--- config.mk ---
export PLATFORM = ihp-sg13g2
export DESIGN_NAME = dvs_event_queue_drain
export DESIGN_NICKNAME = d
export VERILOG_FILES = /design/src/rtl/dvs_ravens_pkg.sv /design/src/rtl/dvs_event_serializer.sv /design/src/rtl/dvs_event_queue_drain.sv
export SDC_FILE = /design/constraint.sdc
export NUM_CORES = 1
export LEC_CHECK = 0
export BUFFER_PORTS_ARGS = -buffer_cell sg13g2_buf_4
export CELL_PAD_IN_SITES_DETAIL_PLACEMENT = 0
export CELL_PAD_IN_SITES_GLOBAL_PLACEMENT = 1
export CORE_MARGIN = 24
export CORE_UTILIZATION = 30
export CTS_CLUSTER_SIZE = 4
export DETAILED_ROUTE_END_ITERATION = 8
export PLACE_DENSITY = 0.64
export SLEW_MARGIN = 20
export SYNTH_ARGS = -nofsm -noshare
export SYNTH_HDL_FRONTEND = slang
export SYNTH_SLANG_ARGS = --single-unit
--- constraint.sdc ---
create_clock -name clk -period 1.5 [get_ports clk]
set_clock_uncertainty 0.2 [all_clocks]
set_input_delay 0.3 -clock clk [delete_from_list [all_inputs] [get_ports clk]]
set_output_delay 0.3 -clock clk [all_outputs]
set_load 0.02 [all_outputs]
--- src/rtl/dvs_ravens_pkg.sv ---
// Shared DVS/RAVENS widths, flit geometry and drain FSM state encoding.
package dvs_ravens_pkg;

    localparam int EVENT_BITS        = 20;
    localparam int RAVENS_WORD_BITS  = 8;
    localparam int EVENT_QUEUE_DEPTH = 8;

    localparam int NUM_FLITS     = (EVENT_BITS + RAVENS_WORD_BITS - 1) / RAVENS_WORD_BITS;
    localparam int SHIFT_BITS    = NUM_FLITS * RAVENS_WORD_BITS;
    localparam int FLIT_CNT_BITS = (NUM_FLITS > 1) ? $clog2(NUM_FLITS) : 1;

    typedef enum logic [1:0] {
        DRAIN_IDLE,
        DRAIN_WAIT,
        DRAIN_SEND
    } drain_state_t;

    function automatic logic is_last_flit(input logic [FLIT_CNT_BITS-1:0] cnt);
        return cnt == FLIT_CNT_BITS'(NUM_FLITS - 1);
    endfunction

endpackage

--- src/rtl/dvs_event_serializer.sv ---
// Splits one captured event into NUM_FLITS words, MSB flit first, over valid/ready.
module dvs_event_serializer
    import dvs_ravens_pkg::*;
(
    input  logic                        clk,
    input  logic                        rst_n,
    input  logic                        load,
    input  logic [EVENT_BITS-1:0]       event_data,
    input  logic                        tx_ready,
    output logic [RAVENS_WORD_BITS-1:0] tx_data,
    output logic                        tx_valid,
    output logic                        tx_last,
    output logic                        done
);

    logic [SHIFT_BITS-1:0]    shreg;
    logic [FLIT_CNT_BITS-1:0] flit_cnt;
    logic                     valid_q;
    logic                     last;

    assign last     = is_last_flit(flit_cnt);
    assign tx_valid = valid_q;
    assign tx_last  = valid_q & last;
    assign tx_data  = shreg[SHIFT_BITS-1 -: RAVENS_WORD_BITS];
    assign done     = valid_q & tx_ready & last;

    always_ff @(posedge clk or negedge rst_n) begin
        if (!rst_n) begin
            shreg    <= '0;
            flit_cnt <= '0;
            valid_q  <= 1'b0;
        end else if (load) begin
            shreg    <= SHIFT_BITS'(event_data);
            flit_cnt <= '0;
            valid_q  <= 1'b1;
        end else if (valid_q && tx_ready) begin
            if (last) begin
                // Clear on completion so tx_data idles at zero between events.
                shreg    <= '0;
                flit_cnt <= '0;
                valid_q  <= 1'b0;
            end else begin
                shreg    <= shreg << RAVENS_WORD_BITS;
                flit_cnt <= flit_cnt + FLIT_CNT_BITS'(1);
            end
        end
    end

endmodule

--- src/rtl/dvs_event_queue_drain.sv ---
// Consumer end of the DVS event queue: pop, wait out SRAM latency, serialize to RAVENS.
//
//  state      | meaning
//  DRAIN_IDLE | ready to pop; q_rd_en when enabled, non-empty and no write
//  DRAIN_WAIT | popped; counting down SRAM read latency, then capture
//  DRAIN_SEND | serializer streaming flits until the last one is accepted
module dvs_event_queue_drain
    import dvs_ravens_pkg::*;
#(
    parameter int SRAM_RD_LATENCY = 1,
    parameter int COUNT_BITS      = 16
) (
    input  logic                        clk,
    input  logic                        rst_n,
    input  logic                        enable,
    input  logic                        q_empty,
    input  logic                        q_wr_en,
    output logic                        q_rd_en,
    input  logic [EVENT_BITS-1:0]       q_event,
    output logic [RAVENS_WORD_BITS-1:0] tx_data,
    output logic                        tx_valid,
    output logic                        tx_last,
    input  logic                        tx_ready,
    output logic                        busy,
    output logic [COUNT_BITS-1:0]       sent_count
);

    localparam int LAT_W = (SRAM_RD_LATENCY > 1) ? $clog2(SRAM_RD_LATENCY) : 1;

    drain_state_t     state;
    drain_state_t     state_nxt;
    logic [LAT_W-1:0] lat_cnt;
    logic             pop;
    logic             load;
    logic             done;

    always_comb begin
        state_nxt = state;
        pop       = 1'b0;
        load      = 1'b0;
        case (state)
            DRAIN_IDLE: begin
                // rst_n gating keeps the pop strobe quiet while reset is held.
                pop = rst_n & enable & ~q_empty & ~q_wr_en;
                if (pop) state_nxt = DRAIN_WAIT;
            end
            DRAIN_WAIT: begin
                if (lat_cnt == '0) begin
                    load      = 1'b1;
                    state_nxt = DRAIN_SEND;
                end
            end
            DRAIN_SEND: begin
                if (done) state_nxt = DRAIN_IDLE;
            end
            default: state_nxt = DRAIN_IDLE;
        endcase
    end

    assign q_rd_en = pop;
    assign busy    = (state != DRAIN_IDLE);

    always_ff @(posedge clk or negedge rst_n) begin
        if (!rst_n) begin
            state      <= DRAIN_IDLE;
            lat_cnt    <= '0;
            sent_count <= '0;
        end else begin
            state <= state_nxt;
            if (pop)
                lat_cnt <= LAT_W'(SRAM_RD_LATENCY - 1);
            else if (state == DRAIN_WAIT && lat_cnt != '0)
                lat_cnt <= lat_cnt - LAT_W'(1);
            if (done)
                sent_count <= sent_count + COUNT_BITS'(1);
        end
    end

    dvs_event_serializer u_serializer (
        .clk        (clk),
        .rst_n      (rst_n),
        .load       (load),
        .event_data (q_event),
        .tx_ready   (tx_ready),
        .tx_data    (tx_data),
        .tx_valid   (tx_valid),
        .tx_last    (tx_last),
        .done       (done)
    );

endmodule
Word level (Yosys, flattened, before mapping)
Cells that the tools add are included.
- $add $sub $neg: 3
- bitwise gates (word level): 8
- eq/ne operators: 6
- mux-type cells: 18
- reduce and logical (&&, ||, !) cells: 9
- operator list (kind ; count):
    $mux W24 ; 3
    $add A16 B1 Y16 const B ; 1
    $mux W2 ; 6
    $mux W1 ; 8
    $reduce_bool A2 Y1 ; 4
    $and A1 B1 Y1 ; 6
    $ne A2 B2 Y1 const B ; 3
    $pmux W2 S3 ; 1
    $eq A2 B2 Y1 const B ; 2
    $reduce_and A3 Y1 ; 1
    $add A2 B1 Y2 const B ; 1
    $eq A2 B1 Y1 const B ; 1
    $logic_and A1 B1 Y1 ; 2
    $logic_not A2 Y1 ; 1
    $not A1 Y1 ; 2
    $reduce_and A2 Y1 ; 1
    $sub A1 B1 Y1 const B ; 1
- input port bits: 26
- word-level logic and storage cells: 50
- output and inout bits: 28
- flip-flop bits (word level): 46

Longest topological paths before layout
Gate-level depths: netlist (run 1).
- depth in word-level cells: 5
- mapped depth: 6
- depth with buffers taken out: 4

Hierarchy
Synthesis (run 1) repeated with hierarchy kept, for this count alone.
- cell total of the unflattened synthesis: 214
- area, all modules: 3875.1 um^2
- by module, submodules not included (module ; cells each ; sequential area each (um^2) ; times used ; area an instance (um^2)):
    dvs_event_serializer ; 145 ; 1322.7 ; 1 ; 2405.4
    dvs_event_queue_drain ; 69 ; 930.8 ; 1 ; 1469.7

Least setup slack after synthesis (run 1)
Ideal clock, no wire load.
- path type: flip-flop to flip-flop
- start: reg sent_count[0]
- end: reg sent_count[14]
- library setup time: 0.125 ns
- stages on the path, launching flop included: 6
- required time: 1.175 ns
- period minus slack after synthesis: 1.215 ns
- buffers on the path: 1
- path slack: 0.285 ns
- data arrival time: 0.890 ns
- cell sequence: dfrbpq_1 nand4_1 nor3_2 buf_8 nand4_1 xnor2_1
- word-level cells in the longest chain between the ends: 1
- ends and longest elaborated chain (item ; RTL line ; text):
    start: declaration ; dvs_event_queue_drain.sv:25 ; output logic [COUNT_BITS-1:0] sent_count
    start signal: assignment ; dvs_event_queue_drain.sv:75 ; sent_count <= sent_count + COUNT_BITS'(1);
    $add A16 B1 Y16 ; dvs_event_queue_drain.sv:75 ;
Every way passes these cells.
A chain may end at the register's enable or synchronous reset.

Worst setup path after layout (run 1)
- start: reg u_serializer.flit_cnt[0]
- end: out tx_last
- word-level cells in the longest chain between the ends: 2
- ends and longest elaborated chain (item ; RTL line ; text):
    start: declaration ; dvs_event_serializer.sv:17 ; logic [FLIT_CNT_BITS-1:0] flit_cnt;
    start signal: assignment ; dvs_event_serializer.sv:44 ; flit_cnt <= flit_cnt + FLIT_CNT_BITS'(1);
    $eq A2 B2 Y1 ; dvs_ravens_pkg.sv:19 ; return cnt == FLIT_CNT_BITS'(NUM_FLITS - 1);
    $and A1 B1 Y1 ; dvs_event_serializer.sv:23 ; assign tx_last = valid_q & last;
    end: declaration ; dvs_event_queue_drain.sv:22 ; output logic tx_last,
Every way passes these cells.

==> flow_metrics.tcl, run 1 <==
set metrics [dict create \
    rows 29 \
    worstSetupStartpointType "register" \
    worstSetupPathType "register to output port" \
    cts.htree.levels 3 \
    p_leak_nw 493.3 \
    dieWidth_um 160.7 \
    r2r_slack_ns 0.21 \
    grt_max_degree 9 \
    cp.required_ns 1.00 \
    start_util_pct 30.96 \
    min_from "q_event[4]" \
    drt-total-wl_um 7183 \
    syn_avg_cell_area_um2 17.49 \
    vias 1582 \
    synthCells 218 \
    cp-end-kind "output port" \
    n_antenna_cell 0 \
    drc 0 \
    io_buffers 53 \
    synth_fp_nets 244 \
    hold_viol 0 \
    die-area_mm2 0.02583 \
    slew_headroom_pct 90.06 \
    postPlaceCellArea_mm2 0.004636 \
    dr.pass1.iters 4 \
    syn2layout_area_growth_pct 25.32 \
    max_freq_mhz 768.5 \
    max_cap_viol_count 0 \
    ys_types 22 \
    clock_latency_ns 0.23 \
    routed_via_density 5.474 \
    min_path_type "input pin to register" \
    whs_endpoint "u_serializer.shreg[4]$_DFFE_PN0P_" \
    grt_antenna_before_repair 0 \
    r2r_end "sent_count[9]$_DFFE_PN0P_" \
    cts-root-buf "buf_4" \
    yosysSeqAreaShare_pct 59.11 \
    dp.cells 278 \
    cts_setup_buffers 0 \
    clockBufferDepth 2 \
    synthesis.area_mm2 0.003812 \
    power.density_mw_per_mm2 680.2 \
    fin_tns_setup_ns 0 \
    yosysWarningCount 1 \
    cts.sinks 46 \
    finalCriticalPeriod_ns 1.301 \
    core-area_mm2 0.01231 \
    status "completed" \
    ys_seq_elements 46 \
    rsz0062_at_grt "no" \
    worstHoldPathCells 3 \
    synth_top_area_cell "dfrbpq_1" \
    worst_pin_slew_ns 0.2492 \
    instances_no_fill 289 \
    drtIter0Drc 63 \
    drv_fanout 0 \
    gp_congestion 0.4825 \
    tap_cells 0 \
    setup_viol 0 \
    final_area_mm2 0.004777 \
    grt_first_pass_wirelength_um 11280 \
    nets 315 \
    holdBufCountCts 0 \
    synth.area.top_cells "dfrbpq_1, nand3_1, nand2_1, xnor2_1, o21ai_1" \
    drive_gt1_share_pct 25.26 \
    r2r-start "sent_count[1]$_DFFE_PN0P_" \
    rr_worst_depth 5 \
    ir_worst_vdd_uv 13340 \
    die_h_um 160.7 \
    clk_pin_slew_ns 0.04 \
    post-dp-hpwl_um 5739 \
    grt_pass1_vias 1780 \
    post_cts_resized 0 \
    cts_tree "done" \
    groute.usage.overall_pct 3.913 \
    wl_per_cell_um 24.85 \
    synth_top_cell_area_share_pct 59.11 \
    worstPathArrival_ns 0.80 \
    ant_nets 0 \
    finalCritPeriodShare_pct 86.75 \
    gr-total-overflow 0 \
    maxSlewViolCount 0 \
    cts_buffers 9 \
    crit_fanout 4 \
    ios 54 \
]
[stage by stage]
stage	total power, mW	hold WS (ns)	util, %	setup slack, ns
after CTS	3.293	0.03398	38.80	0.1852
after global routing	3.411	0.01955	38.80	0.1237
after global placement	2.804	0.07597	37.65	0.1266
final	3.250	0.04171	38.80	0.1987
after floorplan	2.495	0.06262	-	0.2849
after detailed placement	2.810	0.07800	37.65	0.1131
[routing by layer]
| layer | wire, µm | up-vias | track usage (%) | share of wire, % |
|---|---|---|---|---|
| Metal3 | 3273 | 6 | 6.309 | 46 |
| Metal4 | 42 | 0 | 0 | 0.58 |
| Metal2 | 3867 | 683 | 9.718 | 54 |
| Metal5 | 0 | - | 0 | 0 |
| Metal1 | - | 893 | - | - |
[placed cells by master, fill, tap and decap left out, types with 2 or more instances in the layout]
cell type and count:
buf_4 62, dfrbpq_1 46, nand3_1 40, nand2_1 37, inv_1 19, buf_1 19
o21ai_1 15, xnor2_1 14, nor2_1 7, nand4_1 6, buf_2 4, nor3_2 3
and2_1 3, a21oi_1 3, nand3b_1 2, xor2_1 2
[logic make-up after synthesis]
group / Yosys count / share of synthesized area (%)
AO/OA/AOI/OAI: 19 / 4.664
AND/OR/NAND/NOR: 102 / 23.47
XOR/XNOR: 16 / 6.092
buffers and inverters: 34 / 6.188
flip-flops: 46 / 59.11
multiplexers: 1 / 0.4760
[state kept, by name, summed over array words and instances, names as in the netlist]
name                   count
lat_cnt                    1
sent_count                16
state                      2
u_serializer.flit_cnt      2
u_serializer.shreg        24
u_serializer.tx_valid      1
[final cells by class]
type | count | area [µm²]
clock buffer | 9 | 130.6
sequential | 46 | 2253
clock inverter | 2 | 10.89
fill | 801 | 7535
inverter | 17 | 92.53
multi-input combinational | 138 | 1323
timing repair buffer | 77 | 967.1
[worst max path at each step]
stage                                       to  depth (start not counted)                                  from
global placement     sent_count[9]$_DFFE_PN0P_                          6                              tx_ready
finish                                 tx_last                          3  u_serializer.flit_cnt[0]$_DFFE_PN0P_
global route         sent_count[9]$_DFFE_PN0P_                          5             sent_count[1]$_DFFE_PN0P_
floorplan           sent_count[14]$_DFFE_PN0P_                          5             sent_count[0]$_DFFE_PN0P_
detailed placement   sent_count[9]$_DFFE_PN0P_                          6                              tx_ready
CTS                                    tx_last                          3  u_serializer.flit_cnt[0]$_DFFE_PN0P_
[where the power goes]
group / switching (mW) / internal [mW]
registers: 0.117 / 2.01
clock network: 0.254 / 0.224
logic: 0.334 / 0.311
total: 0.705 / 2.54
[critical path, cell delays in order (launching register included)]
cell	delay, ns
dfrbpq_1	0.20
nand2b_2	0.15
nor2_1	0.10
buf_4	0.13
[cell usage after synthesis]
cell,n
nand2b_2,1
buf_1,14
nor2_2,1
nor3_2,3
mux2_1,1
a21oi_1,3
nor2_1,7
and2_1,3
nand4_1,6
xnor2_1,14
inv_1,17
nand3_1,40
a221oi_1,1
xor2_1,2
buf_2,2
nand2_1,37
nand3b_1,2
nand2_2,1
buf_8,1
or2_1,1
o21ai_1,15
dfrbpq_1,46
(Power assumes the default switching activity.)
==> run 2: changes to the inputs <==
--- a/config.mk
+++ b/config.mk
@@ -5,6 +5,7 @@
 export SDC_FILE = /design/constraint.sdc
 export NUM_CORES = 1
 export LEC_CHECK = 0
+export ABC_AREA = 1
 export BUFFER_PORTS_ARGS = -buffer_cell sg13g2_buf_4
 export CELL_PAD_IN_SITES_DETAIL_PLACEMENT = 0
 export CELL_PAD_IN_SITES_GLOBAL_PLACEMENT = 1
@@ -12,7 +13,7 @@
 export CORE_UTILIZATION = 30
 export CTS_CLUSTER_SIZE = 4
 export DETAILED_ROUTE_END_ITERATION = 8
-export PLACE_DENSITY = 0.64
+export PLACE_DENSITY = 0.65
 export SLEW_MARGIN = 20
 export SYNTH_ARGS = -nofsm -noshare
 export SYNTH_HDL_FRONTEND = slang
==> run 2 against run 1 <==
Against the previous run:
- global-route usage rose by 0.074 points
- combinational power increased by 23%
- sequential power is 4% higher
- via count decreased by 6.6%
- die area is 4.1% lower
- count of clock-buffer cells in the layout did not move
- utilization up 2.6 points
- largest cell class unchanged
==> flow_metrics.tcl, run 2 <==
set metrics [dict create \
    grt_busiest_layer "Metal2" \
    synth_top_cell_area_share_pct 62.74 \
    p_leak_nw 446.6 \
    start_util_pct 31.15 \
    rsz0062_at_grt "yes" \
    gr-total-overflow 0 \
    cp-end-kind "register" \
    slew_headroom_pct 90.90 \
    synthCells 198 \
    power.density_mw_per_mm2 733.9 \
    drv_fanout 0 \
    worstHoldPathCells 3 \
    synth_simple_gate_area_share_pct 12.58 \
    grt_antenna_before_repair 0 \
    ir_worst_vdd_uv 5797 \
    cts_buffers 9 \
    mostFrequentLayoutCells "buf_4, dfrbpq_1, buf_1, inv_1, o21ai_1" \
    postPlaceCellArea_mm2 0.004489 \
    worst_pin_slew_ns 0.2281 \
    rr_worst_depth 9 \
    clock_latency_ns 0.23 \
    synthXorXnorAreaFrac_pct 5.657 \
    metal3_length_um 2676 \
    clk_pin_slew_ns 0.05 \
    yosysSeqAreaShare_pct 62.74 \
    drive_gt1_share_pct 28.77 \
    grt_use_metal4_pct 0 \
    synth_comb_area_leader "simple AND/OR/NAND/NOR gates" \
    ys_types 22 \
    hold_viol 0 \
    n_antenna_cell 0 \
    max_freq_mhz 702.3 \
    rows 28 \
    wl_per_cell_um 24.10 \
    clockBufferDepth 2 \
    setup_viol 0 \
    r2r_slack_ns 0.08 \
    syn_avg_cell_area_um2 18.14 \
    routed_via_density 5.062 \
    cts.htree.levels 3 \
    dr.pass1.iters 4 \
    cts.sinks 46 \
    core-area_mm2 0.01153 \
    drc 0 \
    nets 318 \
    ys_seq_elements 46 \
    die-area_mm2 0.02478 \
    largest_register_ffs 24 \
    max_cap_viol_count 0 \
    die_h_um 157.4 \
    io_buffers 53 \
    final_area_mm2 0.004770 \
    drt-total-wl_um 7038 \
    synthesis.area_mm2 0.003593 \
    status "completed" \
    syn2layout_area_growth_pct 32.78 \
    grt_pass1_vias 1572 \
    worst_slack_ns 0.07615 \
    tap_cells 0 \
    min_from "q_event[6]" \
    grt_util_metal2_pct 10.77 \
    cp.required_ns 1.41 \
    min_path_type "input pin to register" \
    worstSetupStartpointType "register" \
    wl_metal4_um 26 \
    whs_endpoint "u_serializer.shreg[6]$_DFFE_PN0P_" \
    yosysWarningCount 1 \
    drtIter0Drc 64 \
    cts_tree "done" \
    r2r_end "sent_count[14]$_DFFE_PN0P_" \
    post-place-ws_ns -0.01700 \
    synth_mux_area_share_pct 0 \
    worstPathArrival_ns 1.34 \
    grt_max_degree 9 \
    worstSetupPathType "register to register" \
    gp_congestion 0.4617 \
    fin_util_pct 41.36 \
    finalCritPeriodShare_pct 94.92 \
    synth_compound_area_share_pct 11.40 \
    ant_nets 0 \
    synth_fp_nets 224 \
    synth-main-ff-cell "dfrbpq_1" \
    vias 1478 \
    maxSlewViolCount 0 \
    crit_fanout 3 \
    fin_tns_setup_ns 0 \
    wl_metal2_um 4335 \
    largestRegisters "u_serializer.shreg: 24 flops, sent_count: 16 flops" \
    dieWidth_um 157.4 \
    ios 54 \
    cts-root-buf "buf_4" \
    synth.most_common_cell "dfrbpq_1" \
    netlist_top_cells_count "dfrbpq_1, inv_1, o21ai_1" \
    regMostFlops "u_serializer.shreg" \
    r2r-start "sent_count[0]$_DFFE_PN0P_" \
    synth_top_area_cell "dfrbpq_1" \
    post-dp-hpwl_um 5441 \
    groute.usage.overall_pct 3.987 \
    use_metal3_pct 5.768 \
    synth.area.top_cells "dfrbpq_1, o21ai_1, inv_1, nand2_1, xnor2_1" \
    final_common_cell "buf_4" \
    finalCriticalPeriod_ns 1.424 \
    grt_first_pass_wirelength_um 10410 \
]
[run 2: cell types whose count changed in the layout (fill, tap and decap cells not counted), sizes merged, moves of 3 or more]
cell / change
nand3: -36
buf: +18
inv: +15
a22oi: +12
nand2: -11
o21ai: +11
xnor2: -4
and2: -3
nand4: -3
[run 2: worst max path at each step]
stage,start,to,slack [ns],cells after the start
final,sent_count[0]$_DFFE_PN0P_,sent_count[14]$_DFFE_PN0P_,0.08,9
after global routing,sent_count[3]$_DFFE_PN0P_,sent_count[14]$_DFFE_PN0P_,-0.03,9
after CTS,state[0]$_DFFE_PN0P_,q_rd_en,0.005,4
after detailed placement,tx_ready,sent_count[8]$_DFFE_PN0P_,-0.02,10
after global placement,tx_ready,sent_count[8]$_DFFE_PN0P_,0.04,10
after floorplan,tx_ready,sent_count[8]$_DFFE_PN0P_,0.05,9
[run 2: cells by family (layout without fill, tap and decap cells)]
| logic type | count (synthesis) | in the layout |
|---|---|---|
| AO/OA/AOI/OAI | 42 | 42 |
| XOR/XNOR | 14 | 14 |
| buffers and inverters | 45 | 139 |
| flip-flops | 46 | 46 |
| AND/OR/NAND/NOR | 51 | 51 |
[run 2: area by class of cell]
cell class | instances | area, µm²
clock buffers | 9 | 130.6
fillers | 729 | 6762
repair buffers | 96 | 1096
flip-flops and latches | 46 | 2257
clock inverters | 2 | 10.89
inverters | 32 | 181.4
multi-input cells | 107 | 1094
[run 2: routing by layer]
layer | share of wire [%] | up-vias
Metal5 | 0 | -
Metal4 | 0.37 | 0
Metal2 | 62 | 614
Metal3 | 38 | 4
Metal1 | - | 860
[run 2: repair_timing]
item / 4_1_cts / 5_1_grt
setup buffers: 0 / 12
hold buffers: 0 / 1
endpoints found under the setup margin: 0 / 6
hold endpoints to repair: 0 / 1
gates resized for setup: 0 / 8
[run 2: report_power, final]
part           internal, mW  total [mW]  switching, mW
combinational         0.361       0.796          0.435
clock                 0.224       0.486          0.261
sequential             2.12        2.22          0.101
[run 2: worst max-delay path: stages, from the launching register on]
cell and delay, ns:
dfrbpq_2 0.19, nand2_2 0.06, nor3_2 0.07, nand4_1 0.13
nor3_2 0.14, nand4_1 0.11, buf_2 0.11, nor3_2 0.14
nand3_1 0.11, nand2_2 0.05
[run 2: through the flow]
step	hold WS [ns]	instances	power, mW
after floorplan	0.06322	198	2.656
after global placement	0.07563	268	3.027
after detailed placement	0.07479	268	3.034
after CTS	0.01036	279	3.523
after global routing	0.003239	292	3.680
final	0.02636	292	3.501
==> run 3: changes to the inputs <==
--- a/config.mk
+++ b/config.mk
@@ -6,14 +6,14 @@
 export NUM_CORES = 1
 export LEC_CHECK = 0
 export ABC_AREA = 1
-export BUFFER_PORTS_ARGS = -buffer_cell sg13g2_buf_4
 export CELL_PAD_IN_SITES_DETAIL_PLACEMENT = 0
 export CELL_PAD_IN_SITES_GLOBAL_PLACEMENT = 1
 export CORE_MARGIN = 24
 export CORE_UTILIZATION = 30
 export CTS_CLUSTER_SIZE = 4
 export DETAILED_ROUTE_END_ITERATION = 8
-export PLACE_DENSITY = 0.65
+export DONT_BUFFER_PORTS = 1
+export PLACE_DENSITY_LB_ADDON = 0.1
 export SLEW_MARGIN = 20
 export SYNTH_ARGS = -nofsm -noshare
 export SYNTH_HDL_FRONTEND = slang
==> run 3 against run 2 <==
Against the previous run:
- count of clock-buffer cells in the layout stayed put
- the flow now finishes with violations (max-fanout violations, negative setup slack)
- utilization decreased by 5.5 points
- clock power is 1% higher
- cell count is 18% lower
- global-route usage hardly changed
- maximum frequency shrank 6.0%
- worst hold slack got worse by 0.0028 ns
- design area shrank 13%
- sequential power increased by 3%
==> flow_metrics.tcl, run 3 (synthesis gave the netlist of run 2 again) <==
set metrics [dict create \
    grt_first_pass_wirelength_um 10400 \
    critPathMaxStageDelay_ns 0.21 \
    cp-endpoint "sent_count[14]$_DFFE_PN0P_" \
    violations "max-fanout violations, negative setup slack" \
    grt_antenna_before_repair 0 \
    crit_path_top_delay_cell "nand4_1" \
    setup_viol 11 \
    die_h_um 157.4 \
    crit_buf_inv 0 \
    wl_metal4_um 20 \
    cts_buffers 9 \
    hold_viol 0 \
    crit_fanout 3 \
    final_area_mm2 0.004137 \
    n_antenna_cell 0 \
    drt-total-wl_um 7150 \
    crit_family "simple AND/OR/NAND/NOR gates" \
    worstSetupStartpointType "register" \
    cp.depth 9 \
    grt_pass1_vias 1507 \
    drtIter0Drc 42 \
    tap_cells 0 \
    largestRegisters "u_serializer.shreg: 24 flops, sent_count: 16 flops" \
    post-dp-hpwl_um 5344 \
    worst_pin_slew_ns 0.8069 \
    cp-end-kind "register" \
    wl_per_cell_um 29.92 \
    wl_metal2_um 3984 \
    drc 0 \
    rows 28 \
    slew_headroom_pct 67.82 \
    r2r-start "sent_count[1]$_DFFE_PN0P_" \
    max_cap_viol_count 0 \
    min_path_type "input pin to register" \
    max_freq_mhz 659.9 \
    cp.required_ns 1.41 \
    cts.htree.levels 3 \
    gp_congestion 0.5019 \
    drv_fanout 2 \
    worst_slack_ns -0.01532 \
    cts.sinks 46 \
    fillers 751 \
    cts-root-buf "buf_4" \
    final_common_cell "dfrbpq_1" \
    worstSetupPathType "register to register" \
    maxSlewViolCount 0 \
    drive_gt1_share_pct 12.13 \
    dr.pass1.iters 4 \
    post-place-ws_ns -0.02315 \
    io_buffers 0 \
    path_cells "nand2_2 -> nor3_2 -> nand4_1 -> nor3_2 -> nand4_1 -> nor3_2 -> nand2_1 -> nand2_1 -> nand2_1" \
    finalCriticalPeriod_ns 1.515 \
    fin_util_pct 35.87 \
    grt_max_degree 48 \
    routed_via_density 5.908 \
    syn2layout_area_growth_pct 15.15 \
    largest_register_ffs 24 \
    cts_tree "done" \
    status "finished with violations" \
    dp.cells 208 \
    multiInputGateArea_mm2 0.001083 \
    postPlaceCellArea_mm2 0.003681 \
    instances_no_fill 239 \
    r2r_end "sent_count[14]$_DFFE_PN0P_" \
    regMostFlops "u_serializer.shreg" \
    finalCritPeriodShare_pct 101.0 \
    total_power_mw 3.335 \
    clk_pin_slew_ns 0.05 \
    crit_start "sent_count[1]$_DFFE_PN0P_" \
    ant_nets 0 \
    clock_latency_ns 0.23 \
    ios 54 \
    die-area_mm2 0.02478 \
    nets 265 \
    vias 1412 \
    mostFrequentLayoutCells "dfrbpq_1, inv_1, o21ai_1, buf_1, nand2_1" \
    power.density_mw_per_mm2 806.2 \
    gr-total-overflow 0 \
    dieWidth_um 157.4 \
    seqCellArea_mm2 0.002257 \
    start_util_pct 31.15 \
    groute.usage.overall_pct 4.008 \
    metal3_length_um 3146 \
    ir_worst_vdd_uv 6530 \
    p_leak_nw 477.4 \
    clockBufferDepth 2 \
    r2r_slack_ns -0.02 \
    core-area_mm2 0.01153 \
    worstPathArrival_ns 1.43 \
    rsz0062_at_grt "yes" \
    rr_worst_depth 9 \
]
## run 3: how the worst min path moves through the flow
stage / startpoint / end / slack, ns / cells past startpoint
after floorplan: lat_cnt$_DFFE_PN0P_ / lat_cnt$_DFFE_PN0P_ / 0.06 / 2
after global placement: lat_cnt$_DFFE_PN0P_ / lat_cnt$_DFFE_PN0P_ / 0.08 / 2
after detailed placement: u_serializer.shreg[13]$_DFFE_PN0P_ / u_serializer.shreg[21]$_DFFE_PN0P_ / 0.08 / 2
after CTS: rst_n / sent_count[8]$_DFFE_PN0P_ / -0.03 / 0
after global routing: q_event[18] / u_serializer.shreg[18]$_DFFE_PN0P_ / 0.0004 / 2
final: q_event[14] / u_serializer.shreg[14]$_DFFE_PN0P_ / 0.02 / 2
## run 3: area by class of cell
cell class / instances / share of cell area (%)
clock buffer: 9 / 3.158
timing repair buffer: 43 / 11.45
multi-input combinational: 107 / 26.18
sequential: 46 / 54.56
clock inverter: 2 / 0.2632
inverter: 32 / 4.386
## run 3: what timing repair did
item	CTS	global route
pin swaps	0	9
setup endpoints to repair	1	5
resized for setup	1	5
endpoints found under the hold margin	39	24
hold buffers	8	8
setup buffers	0	4
## run 3: worst register-to-register path, stage by stage (launching register included)
cell	delay [ns]
dfrbpq_2	0.19
nand2_2	0.05
nor3_2	0.09
nand4_1	0.14
nor3_2	0.15
nand4_1	0.21
nor3_2	0.18
nand2_1	0.08
nand2_1	0.04
nand2_1	0.05
## run 3: metal layers
| layer | vias up | track usage, % | part of all wire [%] |
|---|---|---|---|
| Metal5 | - | 0 | 0 |
| Metal4 | 0 | 0 | 0.28 |
| Metal3 | 10 | 6.300 | 44 |
| Metal2 | 647 | 10.17 | 56 |
| Metal1 | 755 | - | - |
## run 3: report_power, final
part | switching, mW | internal (mW)
Clock | 0.267 | 0.225
Sequential | 0.172 | 2.12
Combinational | 0.349 | 0.202
Total | 0.788 | 2.55
## run 3: stage by stage
| step | TNS [ns] | hold slack [ns] |
|---|---|---|
| 2_1_floorplan | 0 | 0.06322 |
| 3_3_place_gp | 0 | 0.07565 |
| 3_5_place_dp | -0.02315 | 0.08235 |
| 4_1_cts | 0 | -0.02549 |
| 5_1_grt | -2.261 | 0.0003656 |
| 6_report | -0.03023 | 0.02352 |
